## src/rtl/pea_host_loader.sv

```systemverilog
// pea_host_loader
// Decodes a 32-bit command/data stream into PEA configuration traffic.
// It bulk-writes CFG and LDM words, launches the array and waits for done,
// and streams a region of LDM back out.
//
// Ports
//   CLK, RST (async, active-low)      clock and reset
//   s_valid/s_ready/s_data/s_last     command + payload stream in
//   CFG_addra/dina/ena/wea_out        CFG memory write port
//   CFG_incr_out                      increment latched from START
//   LDM_addra/dina/ena/wea_out        LDM memory port (write and read issue)
//   LDM_douta_in/_valid_in            LDM read return
//   start_out, done_in                array launch pulse / completion
//   m_valid/m_ready/m_data/m_last     result stream out
//   busy, err_out                     status; err bits = {opcode, timeout, framing}
//
// state    | meaning
// ---------+------------------------------------------------------
// IDLE     | waiting for a command word
// LOAD     | collecting payload beats for CFGW / LDMW
// WAIT     | array started, waiting for done_in or timeout
// RD_ISSUE | LDM read strobe for the current word
// RD_WAIT  | waiting for LDM read data
// RD_OUT   | presenting one word on the result stream
// DRAIN    | discarding a bad packet up to s_last
module pea_host_loader #(
   parameter int DIN_W   = 32,
   parameter int CFG_W   = 96,
   parameter int LDM_W   = 160,
   parameter int CFG_AW  = 11,
   parameter int LDM_AW  = 8,
   parameter int START_W = 8,
   parameter int TMO_W   = 16
) (
   input  logic               CLK,
   input  logic               RST,
   input  logic               s_valid,
   output logic               s_ready,
   input  logic [DIN_W-1:0]   s_data,
   input  logic               s_last,
   output logic [CFG_AW-1:0]  CFG_addra_out,
   output logic [CFG_W-1:0]   CFG_dina_out,
   output logic               CFG_ena_out,
   output logic               CFG_wea_out,
   output logic [7:0]         CFG_incr_out,
   output logic [LDM_AW-1:0]  LDM_addra_out,
   output logic [LDM_W-1:0]   LDM_dina_out,
   output logic               LDM_ena_out,
   output logic               LDM_wea_out,
   input  logic [LDM_W-1:0]   LDM_douta_in,
   input  logic               LDM_douta_valid_in,
   output logic [START_W-1:0] start_out,
   input  logic               done_in,
   output logic               m_valid,
   input  logic               m_ready,
   output logic [LDM_W-1:0]   m_data,
   output logic               m_last,
   output logic               busy,
   output logic [2:0]         err_out
);

   localparam int BPC_CFG = (CFG_W + DIN_W - 1) / DIN_W;
   localparam int BPC_LDM = (LDM_W + DIN_W - 1) / DIN_W;
   localparam int BPC_MAX = (BPC_CFG > BPC_LDM) ? BPC_CFG : BPC_LDM;
   localparam int BUF_W   = BPC_MAX * DIN_W;
   localparam int BEAT_W  = $clog2(BPC_MAX + 1);

   typedef enum logic [2:0] {IDLE, LOAD, WAIT, RD_ISSUE, RD_WAIT, RD_OUT, DRAIN} state_t;

   state_t              state_q, state_d;
   logic                s_ready_q, s_ready_d;
   logic [BEAT_W-1:0]   beat_q, beat_d;
   logic [11:0]         words_q, words_d;
   logic [15:0]         addr_q, addr_d;
   logic                sel_cfg_q, sel_cfg_d;
   logic [BUF_W-1:0]    buf_q, buf_d, buf_n;
   logic [2:0]          err_q, err_d;
   logic [TMO_W-1:0]    tmo_q, tmo_d;
   logic [7:0]          incr_q, incr_d;
   logic [START_W-1:0]  start_q, start_d;
   logic                cfg_we_q, cfg_we_d;
   logic [CFG_AW-1:0]   cfg_addr_q, cfg_addr_d;
   logic [CFG_W-1:0]    cfg_din_q, cfg_din_d;
   logic                ldm_ena_q, ldm_ena_d;
   logic                ldm_we_q, ldm_we_d;
   logic [LDM_AW-1:0]   ldm_addr_q, ldm_addr_d;
   logic [LDM_W-1:0]    ldm_din_q, ldm_din_d;
   logic                m_valid_q, m_valid_d;
   logic [LDM_W-1:0]    m_data_q, m_data_d;
   logic                m_last_q, m_last_d;

   logic                fire;
   logic [3:0]          cmd_op;
   logic [11:0]         cmd_n;
   logic [15:0]         cmd_base;
   logic [15:0]         addr_inc;
   logic [BEAT_W-1:0]   last_beat;

   assign fire      = s_valid && s_ready_q;
   assign cmd_op    = s_data[31:28];
   assign cmd_n     = s_data[27:16];
   assign cmd_base  = s_data[15:0];
   assign addr_inc  = addr_q + 16'd1;
   assign last_beat = sel_cfg_q ? BEAT_W'(BPC_CFG - 1) : BEAT_W'(BPC_LDM - 1);

   // Current beat merged into the assembly buffer, so the write data on the
   // final beat already contains that beat.
   always_comb begin
      buf_n = buf_q;
      buf_n[int'(beat_q) * DIN_W +: DIN_W] = s_data;
   end

   always_comb begin
      state_d    = state_q;
      beat_d     = beat_q;
      words_d    = words_q;
      addr_d     = addr_q;
      sel_cfg_d  = sel_cfg_q;
      buf_d      = buf_q;
      err_d      = err_q;
      tmo_d      = tmo_q;
      incr_d     = incr_q;
      start_d    = '0;
      cfg_we_d   = 1'b0;
      cfg_addr_d = cfg_addr_q;
      cfg_din_d  = cfg_din_q;
      ldm_ena_d  = 1'b0;
      ldm_we_d   = 1'b0;
      ldm_addr_d = ldm_addr_q;
      ldm_din_d  = ldm_din_q;
      m_valid_d  = m_valid_q;
      m_data_d   = m_data_q;
      m_last_d   = m_last_q;

      case (state_q)
         IDLE: begin
            if (fire) begin
               case (cmd_op)
                  4'd0: err_d = '0;
                  4'd1, 4'd2: begin
                     sel_cfg_d = (cmd_op == 4'd1);
                     addr_d    = cmd_base;
                     words_d   = cmd_n;
                     beat_d    = '0;
                     if (cmd_n != 12'd0) state_d = LOAD;
                  end
                  4'd3: begin
                     incr_d  = cmd_base[15:8];
                     start_d = cmd_base[START_W-1:0];
                     tmo_d   = '0;
                     state_d = WAIT;
                  end
                  4'd4: begin
                     addr_d  = cmd_base;
                     words_d = cmd_n;
                     if (cmd_n != 12'd0) begin
                        state_d    = RD_ISSUE;
                        ldm_ena_d  = 1'b1;
                        ldm_addr_d = cmd_base[LDM_AW-1:0];
                     end
                  end
                  default: begin
                     err_d[2] = 1'b1;
                     // a lone illegal command word that already ends the packet has nothing to drain
                     if (!s_last) state_d = DRAIN;
                  end
               endcase
            end
         end
         LOAD: begin
            if (fire) begin
               buf_d = buf_n;
               if (s_last && !((beat_q == last_beat) && (words_q == 12'd1))) begin
                  err_d[0] = 1'b1;
                  beat_d   = '0;
                  state_d  = IDLE;
               end else if (beat_q == last_beat) begin
                  if (sel_cfg_q) begin
                     cfg_we_d   = 1'b1;
                     cfg_addr_d = addr_q[CFG_AW-1:0];
                     cfg_din_d  = buf_n[CFG_W-1:0];
                  end else begin
                     ldm_ena_d  = 1'b1;
                     ldm_we_d   = 1'b1;
                     ldm_addr_d = addr_q[LDM_AW-1:0];
                     ldm_din_d  = buf_n[LDM_W-1:0];
                  end
                  addr_d  = addr_inc;
                  words_d = words_q - 12'd1;
                  beat_d  = '0;
                  if (words_q == 12'd1) state_d = IDLE;
               end else begin
                  beat_d = beat_q + BEAT_W'(1);
               end
            end
         end
         WAIT: begin
            tmo_d = tmo_q + TMO_W'(1);
            // tmo_q == 0 only in the start-pulse cycle, where done_in is ignored
            if (done_in && (tmo_q != '0)) begin
               state_d = IDLE;
            end else if (tmo_q == {TMO_W{1'b1}}) begin
               err_d[1] = 1'b1;
               state_d  = IDLE;
            end
         end
         RD_ISSUE: state_d = RD_WAIT;
         RD_WAIT: begin
            if (LDM_douta_valid_in) begin
               m_data_d  = LDM_douta_in;
               m_last_d  = (words_q == 12'd1);
               m_valid_d = 1'b1;
               state_d   = RD_OUT;
            end
         end
         RD_OUT: begin
            if (m_ready) begin
               m_valid_d = 1'b0;
               m_last_d  = 1'b0;
               words_d   = words_q - 12'd1;
               addr_d    = addr_inc;
               if (words_q == 12'd1) begin
                  state_d = IDLE;
               end else begin
                  state_d    = RD_ISSUE;
                  ldm_ena_d  = 1'b1;
                  ldm_addr_d = addr_inc[LDM_AW-1:0];
               end
            end
         end
         DRAIN: begin
            if (fire && s_last) state_d = IDLE;
         end
         default: state_d = IDLE;
      endcase

      s_ready_d = (state_d == IDLE) || (state_d == LOAD) || (state_d == DRAIN);
   end

   always_ff @(posedge CLK or negedge RST) begin
      if (!RST) begin
         state_q    <= IDLE;
         s_ready_q  <= 1'b0;
         beat_q     <= '0;
         words_q    <= '0;
         addr_q     <= '0;
         sel_cfg_q  <= 1'b0;
         buf_q      <= '0;
         err_q      <= '0;
         tmo_q      <= '0;
         incr_q     <= '0;
         start_q    <= '0;
         cfg_we_q   <= 1'b0;
         cfg_addr_q <= '0;
         cfg_din_q  <= '0;
         ldm_ena_q  <= 1'b0;
         ldm_we_q   <= 1'b0;
         ldm_addr_q <= '0;
         ldm_din_q  <= '0;
         m_valid_q  <= 1'b0;
         m_data_q   <= '0;
         m_last_q   <= 1'b0;
      end else begin
         state_q    <= state_d;
         s_ready_q  <= s_ready_d;
         beat_q     <= beat_d;
         words_q    <= words_d;
         addr_q     <= addr_d;
         sel_cfg_q  <= sel_cfg_d;
         buf_q      <= buf_d;
         err_q      <= err_d;
         tmo_q      <= tmo_d;
         incr_q     <= incr_d;
         start_q    <= start_d;
         cfg_we_q   <= cfg_we_d;
         cfg_addr_q <= cfg_addr_d;
         cfg_din_q  <= cfg_din_d;
         ldm_ena_q  <= ldm_ena_d;
         ldm_we_q   <= ldm_we_d;
         ldm_addr_q <= ldm_addr_d;
         ldm_din_q  <= ldm_din_d;
         m_valid_q  <= m_valid_d;
         m_data_q   <= m_data_d;
         m_last_q   <= m_last_d;
      end
   end

   assign s_ready       = s_ready_q;
   assign CFG_addra_out = cfg_addr_q;
   assign CFG_dina_out  = cfg_din_q;
   assign CFG_ena_out   = cfg_we_q;
   assign CFG_wea_out   = cfg_we_q;
   assign CFG_incr_out  = incr_q;
   assign LDM_addra_out = ldm_addr_q;
   assign LDM_dina_out  = ldm_din_q;
   assign LDM_ena_out   = ldm_ena_q;
   assign LDM_wea_out   = ldm_we_q;
   assign start_out     = start_q;
   assign m_valid       = m_valid_q;
   assign m_data        = m_data_q;
   assign m_last        = m_last_q;
   assign busy          = (state_q != IDLE);
   assign err_out       = err_q;

endmodule

```

## config.mk

```make
export PLATFORM = asap7
export DESIGN_NAME = pea_host_loader
export DESIGN_NICKNAME = d
export VERILOG_FILES = /design/src/rtl/pea_host_loader.sv
export SDC_FILE = /design/constraint.sdc
export NUM_CORES = 1
export LEC_CHECK = 0
export BUFFER_PORTS_ARGS = -buffer_cell BUFx2_ASAP7_75t_R
export CORE_MARGIN = 3
export CORE_UTILIZATION = 51
export CORNER = TC
export CTS_BUF_LIST = BUFx4_ASAP7_75t_R BUFx8_ASAP7_75t_R BUFx16f_ASAP7_75t_R
export DETAILED_ROUTE_END_ITERATION = 8
export GPL_ROUTABILITY_DRIVEN = 0
export MAX_ROUTING_LAYER = M5
export PLACE_DENSITY = 0.78
export SLEW_MARGIN = 20
export SYNTH_ARGS = -nofsm -noshare
export SYNTH_HDL_FRONTEND = slang
export SYNTH_SLANG_ARGS = --single-unit
```

## constraint.sdc

```tcl
# times in ps, capacitances in fF
create_clock -name CLK -period 318 [get_ports CLK]
set_input_delay 47.7 -clock CLK [delete_from_list [all_inputs] [get_ports CLK]]
set_output_delay 47.7 -clock CLK [all_outputs]
set_load 2 [all_outputs]
```

## asap7_excerpts/config.mk

```make
# Excerpt of asap7/config.mk
# The design's config.mk overrides what is set with ?=.
export DONT_USE_CELLS          = *x1p*_ASAP7* *xp*_ASAP7*
export DONT_USE_CELLS          += SDF* ICG*
export MIN_ROUTING_LAYER       ?= M2
export MIN_CLK_ROUTING_LAYER   ?= M4
export MAX_ROUTING_LAYER       ?= M7
```

## asap7_excerpts/tech.lef

```lef
# Excerpt of asap7/lef/asap7_tech_1x_201209.lef
LAYER M1
  TYPE ROUTING ;
  DIRECTION VERTICAL ;
  PITCH 0.036 ;
  WIDTH 0.018 ;
END M1
LAYER M2
  TYPE ROUTING ;
  DIRECTION HORIZONTAL ;
  WIDTH 0.018 ;
  PITCH 0.045 0.036 ;
END M2
LAYER M3
  TYPE ROUTING ;
  DIRECTION VERTICAL ;
  PITCH 0.036 ;
  WIDTH 0.018 ;
END M3
LAYER M4
  TYPE ROUTING ;
  DIRECTION HORIZONTAL ;
  PITCH 0.048 ;
  WIDTH 0.024 ;
END M4
LAYER M5
  TYPE ROUTING ;
  DIRECTION VERTICAL ;
  PITCH 0.048 ;
  WIDTH 0.024 ;
END M5
LAYER M6
  TYPE ROUTING ;
  DIRECTION HORIZONTAL ;
  PITCH 0.064 ;
  WIDTH 0.032 ;
END M6
LAYER M7
  TYPE ROUTING ;
  DIRECTION VERTICAL ;
  PITCH 0.064 ;
  WIDTH 0.032 ;
  TYPE ROUTING ;
  DIRECTION VERTICAL ;
END M7
# Excerpt of asap7/lef/asap7sc7p5t_28_R_1x_220121a.lef
SITE asap7sc7p5t
  CLASS CORE ;
  SIZE 0.054 BY 0.270 ;
END asap7sc7p5t
```

## asap7_excerpts/setRC.tcl

```tcl
# Excerpt of asap7/setRC.tcl
# Resistance in kohm and capacitance in fF, per um of wire. Final timing uses extracted values instead.
set_layer_rc -layer M2 -resistance 4.62311E-02 -capacitance 1.84542E-01
set_layer_rc -layer M3 -resistance 3.63251E-02 -capacitance 1.53955E-01
set_layer_rc -layer M4 -resistance 2.03083E-02 -capacitance 1.89434E-01
set_layer_rc -layer M5 -resistance 1.93005E-02 -capacitance 1.71593E-01
set_layer_rc -layer M6 -resistance 1.18619E-02 -capacitance 1.76146E-01
set_layer_rc -layer M7 -resistance 1.25311E-02 -capacitance 1.47030E-01
set_wire_rc -signal -resistance 3.23151E-02 -capacitance 1.73323E-01
set_wire_rc -clock -resistance 5.13971E-02 -capacitance 1.44549E-01
```

## asap7_excerpts/cells.lib

```liberty
/* Excerpt of the cell library that the flow read, with its values unchanged. Cells: for some kinds
   of gate, the type with the most total area after synthesis (run 1). It also covers part of the
   worst setup path after layout (run 1). Delay tables are given for some arcs of that path. Units
   and nominal conditions, the same in each file, are given once. Other cells, attributes and tables
   are omitted. */
/* asap7/lib/NLDM/asap7sc7p5t_AO_RVT_TT_nldm_211120.lib.gz */
library (asap7sc7p5t_AO_RVT_TT_nldm_211120) {
  delay_model : table_lookup;
  capacitive_load_unit (1,ff);
  leakage_power_unit : "1pW";
  time_unit : "1ps";
  voltage_unit : "1V";
  nom_temperature : 25;
  nom_voltage : 0.7;
  operating_conditions (PVT_0P7V_25C) {
    process : 1;
    temperature : 25;
    voltage : 0.7;
  }
  cell (AO21x1_ASAP7_75t_R) {
    area : 0.08748;
    leakage_power () {
      value : 121.333;
    }
    pin (Y) {
      direction : output;
      function : "(A1 * A2) + (B)";
    }
    pin (A1) {
      direction : input;
      capacitance : 0.556025;
    }
    pin (A2) {
      direction : input;
      capacitance : 0.57002;
    }
    pin (B) {
      direction : input;
      capacitance : 0.570737;
    }
  }
}
/* asap7/lib/NLDM/asap7sc7p5t_OA_RVT_TT_nldm_211120.lib.gz */
library (asap7sc7p5t_OA_RVT_TT_nldm_211120) {
  cell (OA21x2_ASAP7_75t_R) {
    area : 0.10206;
    leakage_power () {
      value : 177.822;
    }
    pin (Y) {
      direction : output;
      function : "(A1 * B) + (A2 * B)";
    }
    pin (A1) {
      direction : input;
      capacitance : 0.554684;
    }
    pin (A2) {
      direction : input;
      capacitance : 0.584891;
    }
    pin (B) {
      direction : input;
      capacitance : 0.572654;
    }
  }
}
/* asap7/lib/NLDM/asap7sc7p5t_SEQ_RVT_TT_nldm_220123.lib */
library (asap7sc7p5t_SEQ_RVT_TT_nldm_220123) {
  cell (DFFASRHQNx1_ASAP7_75t_R) {
    area : 0.37908;
    leakage_power () {
      value : 288.555;
    }
    pin (QN) {
      direction : output;
      function : "IQN";
    }
    pin (CLK) {
      direction : input;
      capacitance : 0.462899;
    }
    pin (D) {
      direction : input;
      capacitance : 0.561679;
    }
    pin (RESETN) {
      direction : input;
      capacitance : 0.73979;
    }
    pin (SETN) {
      direction : input;
      capacitance : 1.07945;
    }
    ff (IQN,IQNN) {
      clear : "!SETN";
      clocked_on : "CLK";
      next_state : "!D";
      preset : "!RESETN";
    }
  }
}
/* asap7/lib/NLDM/asap7sc7p5t_SIMPLE_RVT_TT_nldm_211120.lib.gz */
library (asap7sc7p5t_SIMPLE_RVT_TT_nldm_211120) {
  lu_table_template (delay_template_7x7_x1) {
    variable_1 : input_net_transition;
    variable_2 : total_output_net_capacitance;
  }
  cell (NOR2x1_ASAP7_75t_R) {
    area : 0.08748;
    pin (Y) {
      direction : output;
      function : "(!A * !B)";
      timing () {
        related_pin : "B";
        timing_sense : negative_unate;
        timing_type : combinational;
        cell_fall (delay_template_7x7_x1) {
          index_1 ("5, 10, 20, 40, 80, 160, 320");
          index_2 ("0.72, 1.44, 2.88, 5.76, 11.52, 23.04, 46.08");
          values ( \
            "7.43746, 9.9339, 14.7059, 24.0768, 42.7838, 80.1094, 154.764", \
            "9.06089, 11.5417, 16.4448, 25.7787, 44.5342, 81.8424, 156.466", \
            "11.6821, 14.8341, 19.867, 29.299, 48.0189, 85.2409, 159.968", \
            "15.2783, 19.5744, 26.2043, 36.3938, 55.0684, 92.5107, 166.811", \
            "20.1884, 25.9605, 35.1044, 48.7026, 69.7167, 107.044, 181.205", \
            "26.9752, 34.8514, 47.2917, 66.0905, 94.0984, 135.964, 210.14", \
            "36.3657, 47.0843, 63.6853, 89.4632, 127.108, 184.665, 268.804" \
          );
        }
      }
    }
    pin (A) {
      direction : input;
      capacitance : 1.00136;
    }
    pin (B) {
      direction : input;
      capacitance : 1.01718;
    }
  }
  cell (OR2x2_ASAP7_75t_R) {
    area : 0.08748;
    pin (Y) {
      direction : output;
      function : "(A) + (B)";
      timing () {
        related_pin : "A";
        timing_sense : positive_unate;
        timing_type : combinational;
        cell_fall (delay_template_7x7_x1) {
          index_1 ("5, 10, 20, 40, 80, 160, 320");
          index_2 ("1.44, 2.88, 5.76, 11.52, 23.04, 46.08, 92.16");
          values ( \
            "23.2918, 26.7255, 32.4017, 42.4112, 61.4513, 99.0137, 173.956", \
            "24.6665, 28.09, 33.7801, 43.8243, 62.8844, 100.444, 175.38", \
            "27.2694, 30.695, 36.3814, 46.4346, 65.4767, 103.042, 177.969", \
            "31.9169, 35.3714, 41.1203, 51.1075, 70.1353, 107.706, 182.579", \
            "38.7276, 42.3863, 48.3044, 58.5858, 77.6791, 115.239, 190.132", \
            "48.0485, 51.9842, 58.2556, 68.774, 88.0652, 125.72, 200.74", \
            "60.8858, 65.2665, 72.0401, 82.9915, 102.564, 140.017, 214.952" \
          );
        }
      }
    }
    pin (A) {
      direction : input;
      capacitance : 0.506717;
    }
    pin (B) {
      direction : input;
      capacitance : 0.520764;
    }
  }
}
```

# Use of the excerpt's cells after synthesis (run 1)
# synth_cells_by_type
cell	count	area_um2
DFFASRHQNx1	634	240.337
AO21x1	449	39.279
OA21x2	259	26.434
NOR2x1	274	23.970
OR2x2	236	20.645
other types (31)	1263	91.985
total	3115	442.649

# Cell delays on the worst setup path of the routed design (run 1)
# Loads are pin plus wire capacitance. Wire resistance can move a delay away from a plain table lookup.
# layout_launch
path_kind	flip-flop to flip-flop
launch_clock_arrival_ps	91.7
# layout_path_arcs
cell	pins	edge_in_out	input_wire_delay_ps	in_slew_ps	load_fF	cell_delay_ps
DFFASRHQNx1	CLK -> QN	rise -> fall	0.0	15.7	1.64	63.0
INVx1	A -> Y	fall -> rise	0.1	29.3	1.36	17.3
BUFx3	A -> Y	rise -> rise	0.1	19.7	1.52	20.4
AND3x1	A -> Y	rise -> rise	0.2	9.1	1.96	29.1
BUFx10	A -> Y	rise -> rise	0.2	24.3	60.65	33.3
NOR2x1	B -> Y	rise -> fall	55.3	177.9	0.62	26.8
AO21x1	B -> Y	fall -> fall	0.0	31.1	1.66	30.9
OR2x2	A -> Y	fall -> fall	0.2	19.7	1.05	26.2
OA21x2	B -> Y	fall -> fall	0.1	10.7	0.66	17.3
# layout_path_end
arrival_ps	412.3
t_required_ps	399.5
slack_ps	-12.8

==> flow_summary.toml, run 1 <==
[critical_path]
reg2reg_from = "beat_q[1]"
worstPathRequired_ps = 400
crit_path_cell_trace = "INVx1, BUFx3, AND3x1, BUFx10, NOR2x1, AO21x1, OR2x2, OA21x2"
cp_slowest_cell = "DFFASRHQNx1"
worst-path-buf-inv = 3
cp-start-kind = "flip-flop"
critPathKind = "flip-flop to flip-flop"
cp_max_fo = 65
arrival_ps = 412
crit_start = "beat_q[1]"
cpLargestDelayFamily = "simple AND/OR/NAND/NOR gates"
max_stage_delay_ps = 63
critical_path.endpoint_type = "flip-flop"

[synth]
synthCells = 3115
async_flop_share_pct = 100
syn_avg_cell_area_um2 = 0.142
yosysSeqAreaShare_pct = 54.3
ys_types = 36
netlist_area_um2 = 443
synth-seq-cells = 634
synth_ff_type = "DFFASRHQNx1"
yosysWarnings = 1

[detailed_routing]
ant_nets = 0
wl_m4_um = 1860
wl_um = 13400
wl_per_cell_um = 2.73
vias_per_cell = 7.03
drc = 0
route.m3.wl_um = 6510
drt_first_pass_iters = 4
num_vias = 34400
wl_m2_um = 4110
drt_first_iter_violations = 1005

[power]
seqPwrFrac_pct = 37.3
power_density_mw_per_mm2 = 16200
p_clk_share_pct = 18.4
total_leakage_power_uw = 0.458
power_frac_comb_pct = 44.3
intPower_uw = 5710
finalPower_uw = 9130
sw_frac_of_total_pct = 37.4
p_sw_uw = 3420
vdd_drop_max_mv = 6.35

[clocking]
cts_buffer_depth = 3
cts_tree = "built"
clockRootBuffer = "BUFx8"
clock_latency_ps = 93
cts_made_buffers = 36
clkTransAtPathRegs_ps = 18
htree_levels = 2
cts_sinks = 634

[worst_hold_path]
hp-class = "input port to flip-flop"
hp-start = "LDM_douta_in[132]"

[timing]
finalSetupViolations = 183
tightest_slew_ps = 180
rsz0062_at_grt = "yes"
relSlewSlack_pct = 43.9
fmax_mhz = 3020
slew_violations = 0
fin_crit_sh_pct = 104
final_hold_viol_count = 0
min_period_ps = 331
worst_hold_slack_ps = 5.63
worst_slack_ps = -12.8
clock_skew_ps = 9.35

[floorplan]
io-pin-count = 661
row_count = 108
fp.dieH_um = 35.5
die-area_mm2 = 0.00126
initial_core_util_pct = 51.6
design.core.area_um2 = 858
dieWidth_um = 35.5

[layout]
fin_area_um2 = 562
area_growth_pct = 27.0
n_antenna_cell = 0
final_layout_size_suffix_gt1_share_pct = 39.6
num-nets-final = 4800

[status]
status = "complete, but fails checks"
violations = "negative setup slack"

[placement]
place_area_um2 = 530
hpwl_um = 10100
portBuffers = 660
pre_cts_ws_ps = -12.5

[global_route]
grt_pass1_vias = 30000
grtUsageTotal_pct = 15.8
grt_pass1_wl_um = 19100
grt_overflow = 0
grt_max_degree = 74

[run]
drv_cap = 0
through the flow:
| step | util [%] | instances | TNS [ps] |
|---|---|---|---|
| after global routing | 65.5 | 4898 | -2481 |
| after detailed placement | 61.8 | 4627 | -49.2 |
| after floorplan | - | 3748 | -128 |
| after CTS | 65.2 | 4886 | -162 |
| after global placement | 61.8 | 4627 | -16.1 |
| final | 65.5 | 4898 | -777 |
synth_stat cells, types with 6 or more instances:
| library cell | number | area [um2] |
|---|---|---|
| BUFx2 | 226 | 16.5 |
| OR4x1 | 17 | 1.74 |
| BUFx3 | 6 | 0.525 |
| OR2x2 | 236 | 20.6 |
| OA21x2 | 259 | 26.4 |
| DFFASRHQNx1 | 634 | 240 |
| OAI21x1 | 26 | 3.03 |
| AND5x1 | 38 | 4.43 |
| OA211x2 | 23 | 2.68 |
| AOI21x1 | 60 | 7.00 |
| NOR2x1 | 274 | 24.0 |
| AO21x1 | 449 | 39.3 |
| NAND2x1 | 14 | 1.22 |
| OR3x1 | 20 | 1.75 |
| INVx1 | 527 | 23.1 |
| AND4x1 | 11 | 1.12 |
| AND3x1 | 54 | 4.72 |
| AND2x2 | 183 | 16.0 |
| OAI22x1 | 26 | 3.79 |
| AO221x1 | 7 | 1.02 |
registers in the layout, summed over array words and instances (netlist names), 8 cells and up:
name / cells
LDM_dina_out: 160
words_q: 12
addr_q: 11
m_data: 160
CFG_addra_out: 11
CFG_dina_out: 96
buf_q: 128
start_out: 8
tmo_q: 16
LDM_addra_out: 8
CFG_incr_out: 8
layout by cell type (no fill, tap or decap), types with 23 or more instances in the layout:
cell,netlist,layout
AND2x2,183,183
AND3x1,54,54
AND5x1,38,35
AO21x1,449,449
AOI21x1,60,60
BUFx16f,0,34
BUFx2,226,850
BUFx3,6,120
BUFx6f,1,48
DFFASRHQNx1,634,634
INVx1,527,526
NOR2x1,274,274
OA211x2,23,23
OA21x2,259,259
OAI21x1,26,26
OAI22x1,26,26
OR2x2,236,235
TIEHIx1,1,634
power groups by stage:
stage          Clock, uW  Sequential, uW  Combinational [uW]
6_report            1680            3400                4040
5_1_grt             1750            3430                4220
4_1_cts             1680            3400                4030
3_5_place_dp           0            3450                3950
3_3_place_gp           0            3440                3920
2_1_floorplan          0            3420                2790
cell type report:
type / count / area (um2)
fillers: 4350 / 296
flip-flops and latches: 634 / 240
multi-input cells: 1717 / 163
repair buffers: 1049 / 86.5
tie cells: 634 / 27.7
inverters: 529 / 23.3
clock buffers: 46 / 12.6
well taps: 271 / 7.90
clock inverters: 18 / 1.50
kinds of logic (layout without fill, tap and decap cells):
kind of cell / Yosys count / in the layout / share of synthesized area (%)
compound gates: 859 / 859 / 19.1
simple gates: 854 / 854 / 17.3
buf+inv: 763 / 1642 / 9.13
flops: 634 / 634 / 54.3
xor+xnor: 3 / 3 / 0.109
fa+ha+maj: 1 / 1 / 0.0296
other cells: 1 / 634 / 0.00988
tightest hold or removal path: stages:
cell,delay [ps]
BUFx2,15
BUFx2,17
AND2x2,18
AO21x1,17
routing by layer:
metal	GRT usage (%)	part of all wire, %
M2	25.4	31
M3	25.1	49
M4	4.62	14
M5	4.39	6.5
M6	-	0
M7	-	0
worst paths after layout:
kind                               endpoint  slack [ps]  cells after the start
max in group asynchronous        buf_q[123]         230                      3
min in group asynchronous   LDM_dina_out[3]          11                      3
setup / recovery           CFG_dina_out[71]         -13                      8
hold reg to reg                  addr_q[10]          56                      1
hold / removal                  m_data[132]           6                      4
setup reg to reg           CFG_dina_out[71]         -13                      8
what timing repair did:
| action | 4_1_cts | 5_1_grt |
|---|---|---|
| setup endpoints to repair | 189 | 297 |
| pin swaps | 2 | 52 |
| gates cloned | 3 | 4 |
| setup buffers | 4 | 4 |
| hold buffers | 188 | 4 |
| hold endpoints to repair | 279 | 4 |
(Power assumes the default switching activity.)
==> inputs of run 2 (changes only) <==
--- a/config.mk
+++ b/config.mk
@@ -7,13 +7,12 @@
 export LEC_CHECK = 0
 export BUFFER_PORTS_ARGS = -buffer_cell BUFx2_ASAP7_75t_R
 export CORE_MARGIN = 3
-export CORE_UTILIZATION = 51
+export CORE_UTILIZATION = 35
 export CORNER = TC
 export CTS_BUF_LIST = BUFx4_ASAP7_75t_R BUFx8_ASAP7_75t_R BUFx16f_ASAP7_75t_R
 export DETAILED_ROUTE_END_ITERATION = 8
 export GPL_ROUTABILITY_DRIVEN = 0
 export MAX_ROUTING_LAYER = M5
-export PLACE_DENSITY = 0.78
 export SLEW_MARGIN = 20
 export SYNTH_ARGS = -nofsm -noshare
 export SYNTH_HDL_FRONTEND = slang
==> run 2 against run 1 <==
Compared with the run above:
- the flow still finishes with violations (negative setup slack)
- maximum frequency is 13% lower
- clock power rose by 8%
- die area rose by 37%
- non-clock buffer count rose by 236
- wire length increased by 11%
- global-route usage down 3.1 points
- critical path type unchanged
- critical endpoint is now buf_q[94]
==> flow_summary.toml, run 2 (synthesized netlist as in run 1, its figures left out) <==
[critical_path]
reg2reg_depth = 7
cp-start-kind = "flip-flop"
critical_path.endpoint_type = "flip-flop"
worstPathRequired_ps = 398
worst_r2r_endpoint = "buf_q[94]"
reg2reg_from = "beat_q[2]"
ff2ff_setup_slack_ps = -64
cp_max_fo = 65
arrival_ps = 462
critPathKind = "flip-flop to flip-flop"

[floorplan]
initial_core_util_pct = 35.5
row_count = 130
fp.dieH_um = 41.6
dieWidth_um = 41.6
die-area_mm2 = 0.00173
design.core.area_mm2 = 0.00125
io-pin-count = 661

[power]
power_density_mw_per_mm2 = 16000
vdd_drop_max_mv = 5.70
total_leakage_power_uw = 0.502

[clocking]
cts_buffer_depth = 3
cts_tree = "built"
cts_made_buffers = 38
clockRootBuffer = "BUFx8"
clock_latency_ps = 103
clkTransAtPathRegs_ps = 21
cts_sinks = 634
htree_levels = 2

[worst_hold_path]
hp-start = "s_data[12]"
holdPathStages = 3
hold_end = "buf_q[12]"
hp-class = "input port to flip-flop"

[placement]
place_area_um2 = 535
hpwl_um = 11000
portBuffers = 660

[status]
violations = "negative setup slack"
status = "complete, but fails checks"

[layout]
final_common_cell = "BUFx2"
multiInputGateArea_um2 = 163
num-nets-final = 5038
seq_area_um2 = 240
fin_area_um2 = 590
n_antenna_cell = 0
fillCellCount = 6449
final_layout_size_suffix_gt1_share_pct = 42.7
area_growth_pct = 33.2
final_cell_mix = "BUFx2 (1011), DFFASRHQNx1 (634), TIEHIx1 (634), INVx1 (522), AO21x1 (449)"

[detailed_routing]
drt_first_iter_violations = 853
drt_first_pass_iters = 4
ant_nets = 0
vias_per_cell = 6.73
wl_per_cell_um = 2.87
num_vias = 34900
wl_um = 14900
drc = 0

[timing]
relSlewSlack_pct = 19.1
tightest_slew_ps = 259
final_hold_viol_count = 0
finalSetupViolations = 351
rsz0062_at_grt = "yes"
clock_skew_ps = 13.3
worst_hold_slack_ps = 9.07
slew_violations = 0
min_period_ps = 382
worst_slack_ps = -63.7
fmax_mhz = 2620
fin_crit_sh_pct = 120

[global_route]
grtUsageTotal_pct = 12.7
grt_pass1_wl_um = 20500
grt_pass1_vias = 30600
grt_max_degree = 66
grt_overflow = 0

[run]
drv_cap = 0
## run 2: changes by cell type in the layout (fill, tap and decap cells not counted), sizes merged
cell	before	now
BUF	1095	1334
CKINVDC	1	4
INV	546	545
## run 2: worst max path at each step
| stage | startpoint | endpoint | slack [ps] |
|---|---|---|---|
| 2_1_floorplan | tmo_q[2] | s_ready | -28 |
| 3_3_place_gp | words_q[7] | LDM_dina_out[104] | -9 |
| 3_5_place_dp | words_q[7] | CFG_addra_out[1] | -14 |
| 4_1_cts | words_q[3] | LDM_dina_out[100] | -14 |
| 5_1_grt | beat_q[2] | buf_q[94] | -63 |
| 6_report | beat_q[2] | buf_q[94] | -64 |
## run 2: timing repair
action | in CTS | in global routing
setup buffers | 21 | 16
hold buffers | 353 | 1
endpoints found under the setup margin | 289 | 500
pin swaps | 29 | 34
gates cloned | 8 | 13
hold endpoints to repair | 332 | 1
## run 2: routing by layer
layer / wire, um / global-route usage (%) / share of wire (%) / vias up
M7: 0 / - / 0 / -
M6: 0 / - / 0 / 0
M5: 773 / 2.74 / 5.2 / 0
M4: 1710 / 3.78 / 11 / 540
M3: 7270 / 20.5 / 49 / 2290
M2: 5130 / 20.6 / 34 / 19500
M1: - / - / - / 12600
## run 2: layout make-up
cell class	instances	area share [%]
Sequential cell	634	40.8
Multi-Input combinational cell	1717	27.6
Timing Repair Buffer	1285	18.7
Tie cell	634	4.70
Inverter	529	3.97
Clock buffer	49	2.26
Tap cell	326	1.61
Clock inverter	20	0.475
## run 2: power breakdown
| part | leakage, uW | internal (uW) | switching [uW] |
|---|---|---|---|
| Combinational | 0.374 | 2000 | 2240 |
| Clock | 0.0232 | 915 | 908 |
| Sequential | 0.105 | 3000 | 387 |
## run 2: critical path: stages, from the launching register on
cell	delay, ps
DFFASRHQNx1	67
BUFx3	30
AND3x1	22
BUFx10	30
AND2x4	60
BUFx10	29
NOR2x1	19
AO21x1	19
## run 2: stage by stage
step	power, uW	TNS, ps	utilization [%]	instances	worst slack, ps
after floorplan	6210	-128	-	3748	-28.1
after global placement	7460	-823	42.9	4714	-9.40
after detailed placement	7480	-1438	42.9	4714	-13.5
after CTS	9450	-1322	46.8	5165	-13.6
after global routing	9780	-7552	47.3	5194	-62.6
final	9440	-4786	47.3	5194	-63.7
==> inputs of run 3 (changes only) <==
--- a/config.mk
+++ b/config.mk
@@ -6,6 +6,7 @@
 export NUM_CORES = 1
 export LEC_CHECK = 0
 export BUFFER_PORTS_ARGS = -buffer_cell BUFx2_ASAP7_75t_R
+export CORE_ASPECT_RATIO = 1.1
 export CORE_MARGIN = 3
 export CORE_UTILIZATION = 35
 export CORNER = TC
@@ -13,6 +14,7 @@
 export DETAILED_ROUTE_END_ITERATION = 8
 export GPL_ROUTABILITY_DRIVEN = 0
 export MAX_ROUTING_LAYER = M5
+export REMOVE_ABC_BUFFERS = 1
 export SLEW_MARGIN = 20
 export SYNTH_ARGS = -nofsm -noshare
 export SYNTH_HDL_FRONTEND = slang
==> run 3 against run 2 <==
Compared with the run above:
- the flow still finishes with violations (negative setup slack)
- sequential share of layout area fell by 0.40 points
- clock power barely moved
- cell area rose by 0.98%
- sequential cell count did not move
- critical path type unchanged
- largest power group unchanged
==> flow_summary.toml, run 3 (synthesized netlist as in run 1, its figures left out) <==
[placement]
dp.cells = 4721
pre_cts_ws_ps = -13.2
place_area_um2 = 534
portBuffers = 660
hpwl_um = 10600

[worst_hold_path]
hp-class = "input port to flip-flop"

[layout]
final_cells = 5236
final_common_cell = "BUFx2"
final_layout_size_suffix_gt1_share_pct = 43.0
n_antenna_cell = 0
area_growth_pct = 34.5
fillCellCount = 6448
fin_area_um2 = 595
num-nets-final = 5064
final_cell_mix = "BUFx2 (1031), DFFASRHQNx1 (634), TIEHIx1 (634), INVx1 (526), AO21x1 (449)"

[power]
power_density_mw_per_mm2 = 15700
p_sw_uw = 3540
sw_frac_of_total_pct = 37.8
total_leakage_power_uw = 0.516
finalPower_uw = 9360
seqPwrFrac_pct = 36.3
power_frac_comb_pct = 44.6
vdd_drop_max_mv = 4.83
p_clk_share_pct = 19.2
intPower_uw = 5820

[timing]
finalSetupViolations = 341
fmax_mhz = 2970
relSlewSlack_pct = 30.1
rsz0062_at_grt = "yes"
tightest_slew_ps = 224
fin_crit_sh_pct = 106
final_hold_viol_count = 0
worst_hold_slack_ps = 9.46
clock_skew_ps = 12.5
min_period_ps = 337
slew_violations = 0
worst_slack_ps = -18.5

[detailed_routing]
drt_first_iter_violations = 656
wl_um = 14600
drc = 0
ant_nets = 0
num_vias = 35100
vias_per_cell = 6.71
wl_per_cell_um = 2.79
drt_first_pass_iters = 4

[clocking]
cts_made_buffers = 38
cts_tree = "built"
clock_latency_ps = 101
cts_sinks = 634
htree_levels = 2
cts_buffer_depth = 3
clkTransAtPathRegs_ps = 17
clockRootBuffer = "BUFx8"

[global_route]
grt_pass1_wl_um = 20700
grt_overflow = 0
grt_pass1_vias = 31200
grt_max_degree = 93
grtUsageTotal_pct = 12.6

[critical_path]
cp_max_fo = 8
worst_r2r_endpoint = "CFG_dina_out[24]"
cp-start-kind = "flip-flop"
crit_start = "words_q[10]"
worstSetupEndpoint = "CFG_dina_out[24]"
reg2reg_from = "words_q[10]"
ff2ff_setup_slack_ps = -19
critPathKind = "flip-flop to flip-flop"
worstPathRequired_ps = 394
arrival_ps = 413
critical_path.endpoint_type = "flip-flop"
reg2reg_depth = 10

[floorplan]
design.core.area_mm2 = 0.00125
die-area_mm2 = 0.00173
fp.dieH_um = 43.3
io-pin-count = 661
row_count = 137
initial_core_util_pct = 35.3
dieWidth_um = 39.9

[status]
status = "complete, but fails checks"
violations = "negative setup slack"

[run]
drv_cap = 0
[run 3: cell count changes in the layout (fill, tap and decap cells not counted), moves of 3 or more]
cell	before	now
AND5x1	36	26
AND5x2	2	12
BUFx12f	29	51
BUFx16f	41	35
BUFx2	1011	1031
BUFx3	161	144
BUFx4f	5	2
BUFx6f	58	70
BUFx8	14	10
INVx1	522	526
INVx2	8	2
INVx3	6	9
[run 3: what timing repair did]
item	4_1_cts	5_1_grt
resized for setup	102	62
setup buffers	43	10
setup endpoints to repair	345	518
hold buffers	373	0
gates cloned	17	10
hold endpoints to repair	485	0
pin swaps	49	35
[run 3: worst min path at each step]
| stage | from | to | slack (ps) | depth (start not counted) |
|---|---|---|---|---|
| after global placement | RST | m_data[56] | 55 | 1 |
| after CTS | s_valid | state_q[0] | 0.09 | 4 |
| after floorplan | RST | CFG_addra_out[0] | 27 | 0 |
| after global routing | s_valid | state_q[0] | 2 | 4 |
| final | s_data[5] | addr_q[5] | 9 | 4 |
| after detailed placement | RST | m_data[56] | 55 | 1 |
[run 3: routing by layer]
layer | wire (um) | part of all wire, % | track usage (%) | up-vias
M1 | - | - | - | 12700
M2 | 5230 | 36 | 21.1 | 19800
M3 | 6800 | 47 | 19.3 | 2375
M4 | 2050 | 14 | 5.03 | 348
M5 | 537 | 3.7 | 2.12 | 0
M6 | 0 | 0 | - | 0
M7 | 0 | 0 | - | -
[run 3: metrics by stage]
stage,TNS [ps],utilization [%]
after floorplan,-301282,-
after global placement,-515,42.7
after detailed placement,-795,42.7
after CTS,-1860,47.1
after global routing,-5652,47.5
final,-3548,47.5
[run 3: power groups by stage]
| stage | clock network, uW | logic, uW | registers (uW) |
|---|---|---|---|
| finish | 1790 | 4170 | 3390 |
| CTS | 1810 | 4170 | 3390 |
| detailed placement | 0 | 4020 | 3440 |
| global route | 1880 | 4400 | 3430 |
| floorplan | 0 | 2650 | 3460 |
| global placement | 0 | 4010 | 3440 |
[run 3: layout make-up]
class                   count  area [um2]  area share [%]
tie cells                 634        27.7            4.66
multi-input cells        1717         164            27.6
clock buffers              45        12.7            2.13
clock inverters            23        2.84           0.477
well taps                 343        10.0            1.68
flip-flops and latches    634         240            40.4
inverters                 529        23.3            3.91
repair buffers           1311         114            19.2
[run 3: worst max-delay path, stage by stage, from the launching register on]
cell and delay (ps):
DFFASRHQNx1 64, AND4x1 34, AND5x1 38, OA211x2 34, OAI21x1 15, BUFx6f 25, INVx6 10, BUFx12f 19
BUFx12f 23, BUFx12f 18, OA21x2 21
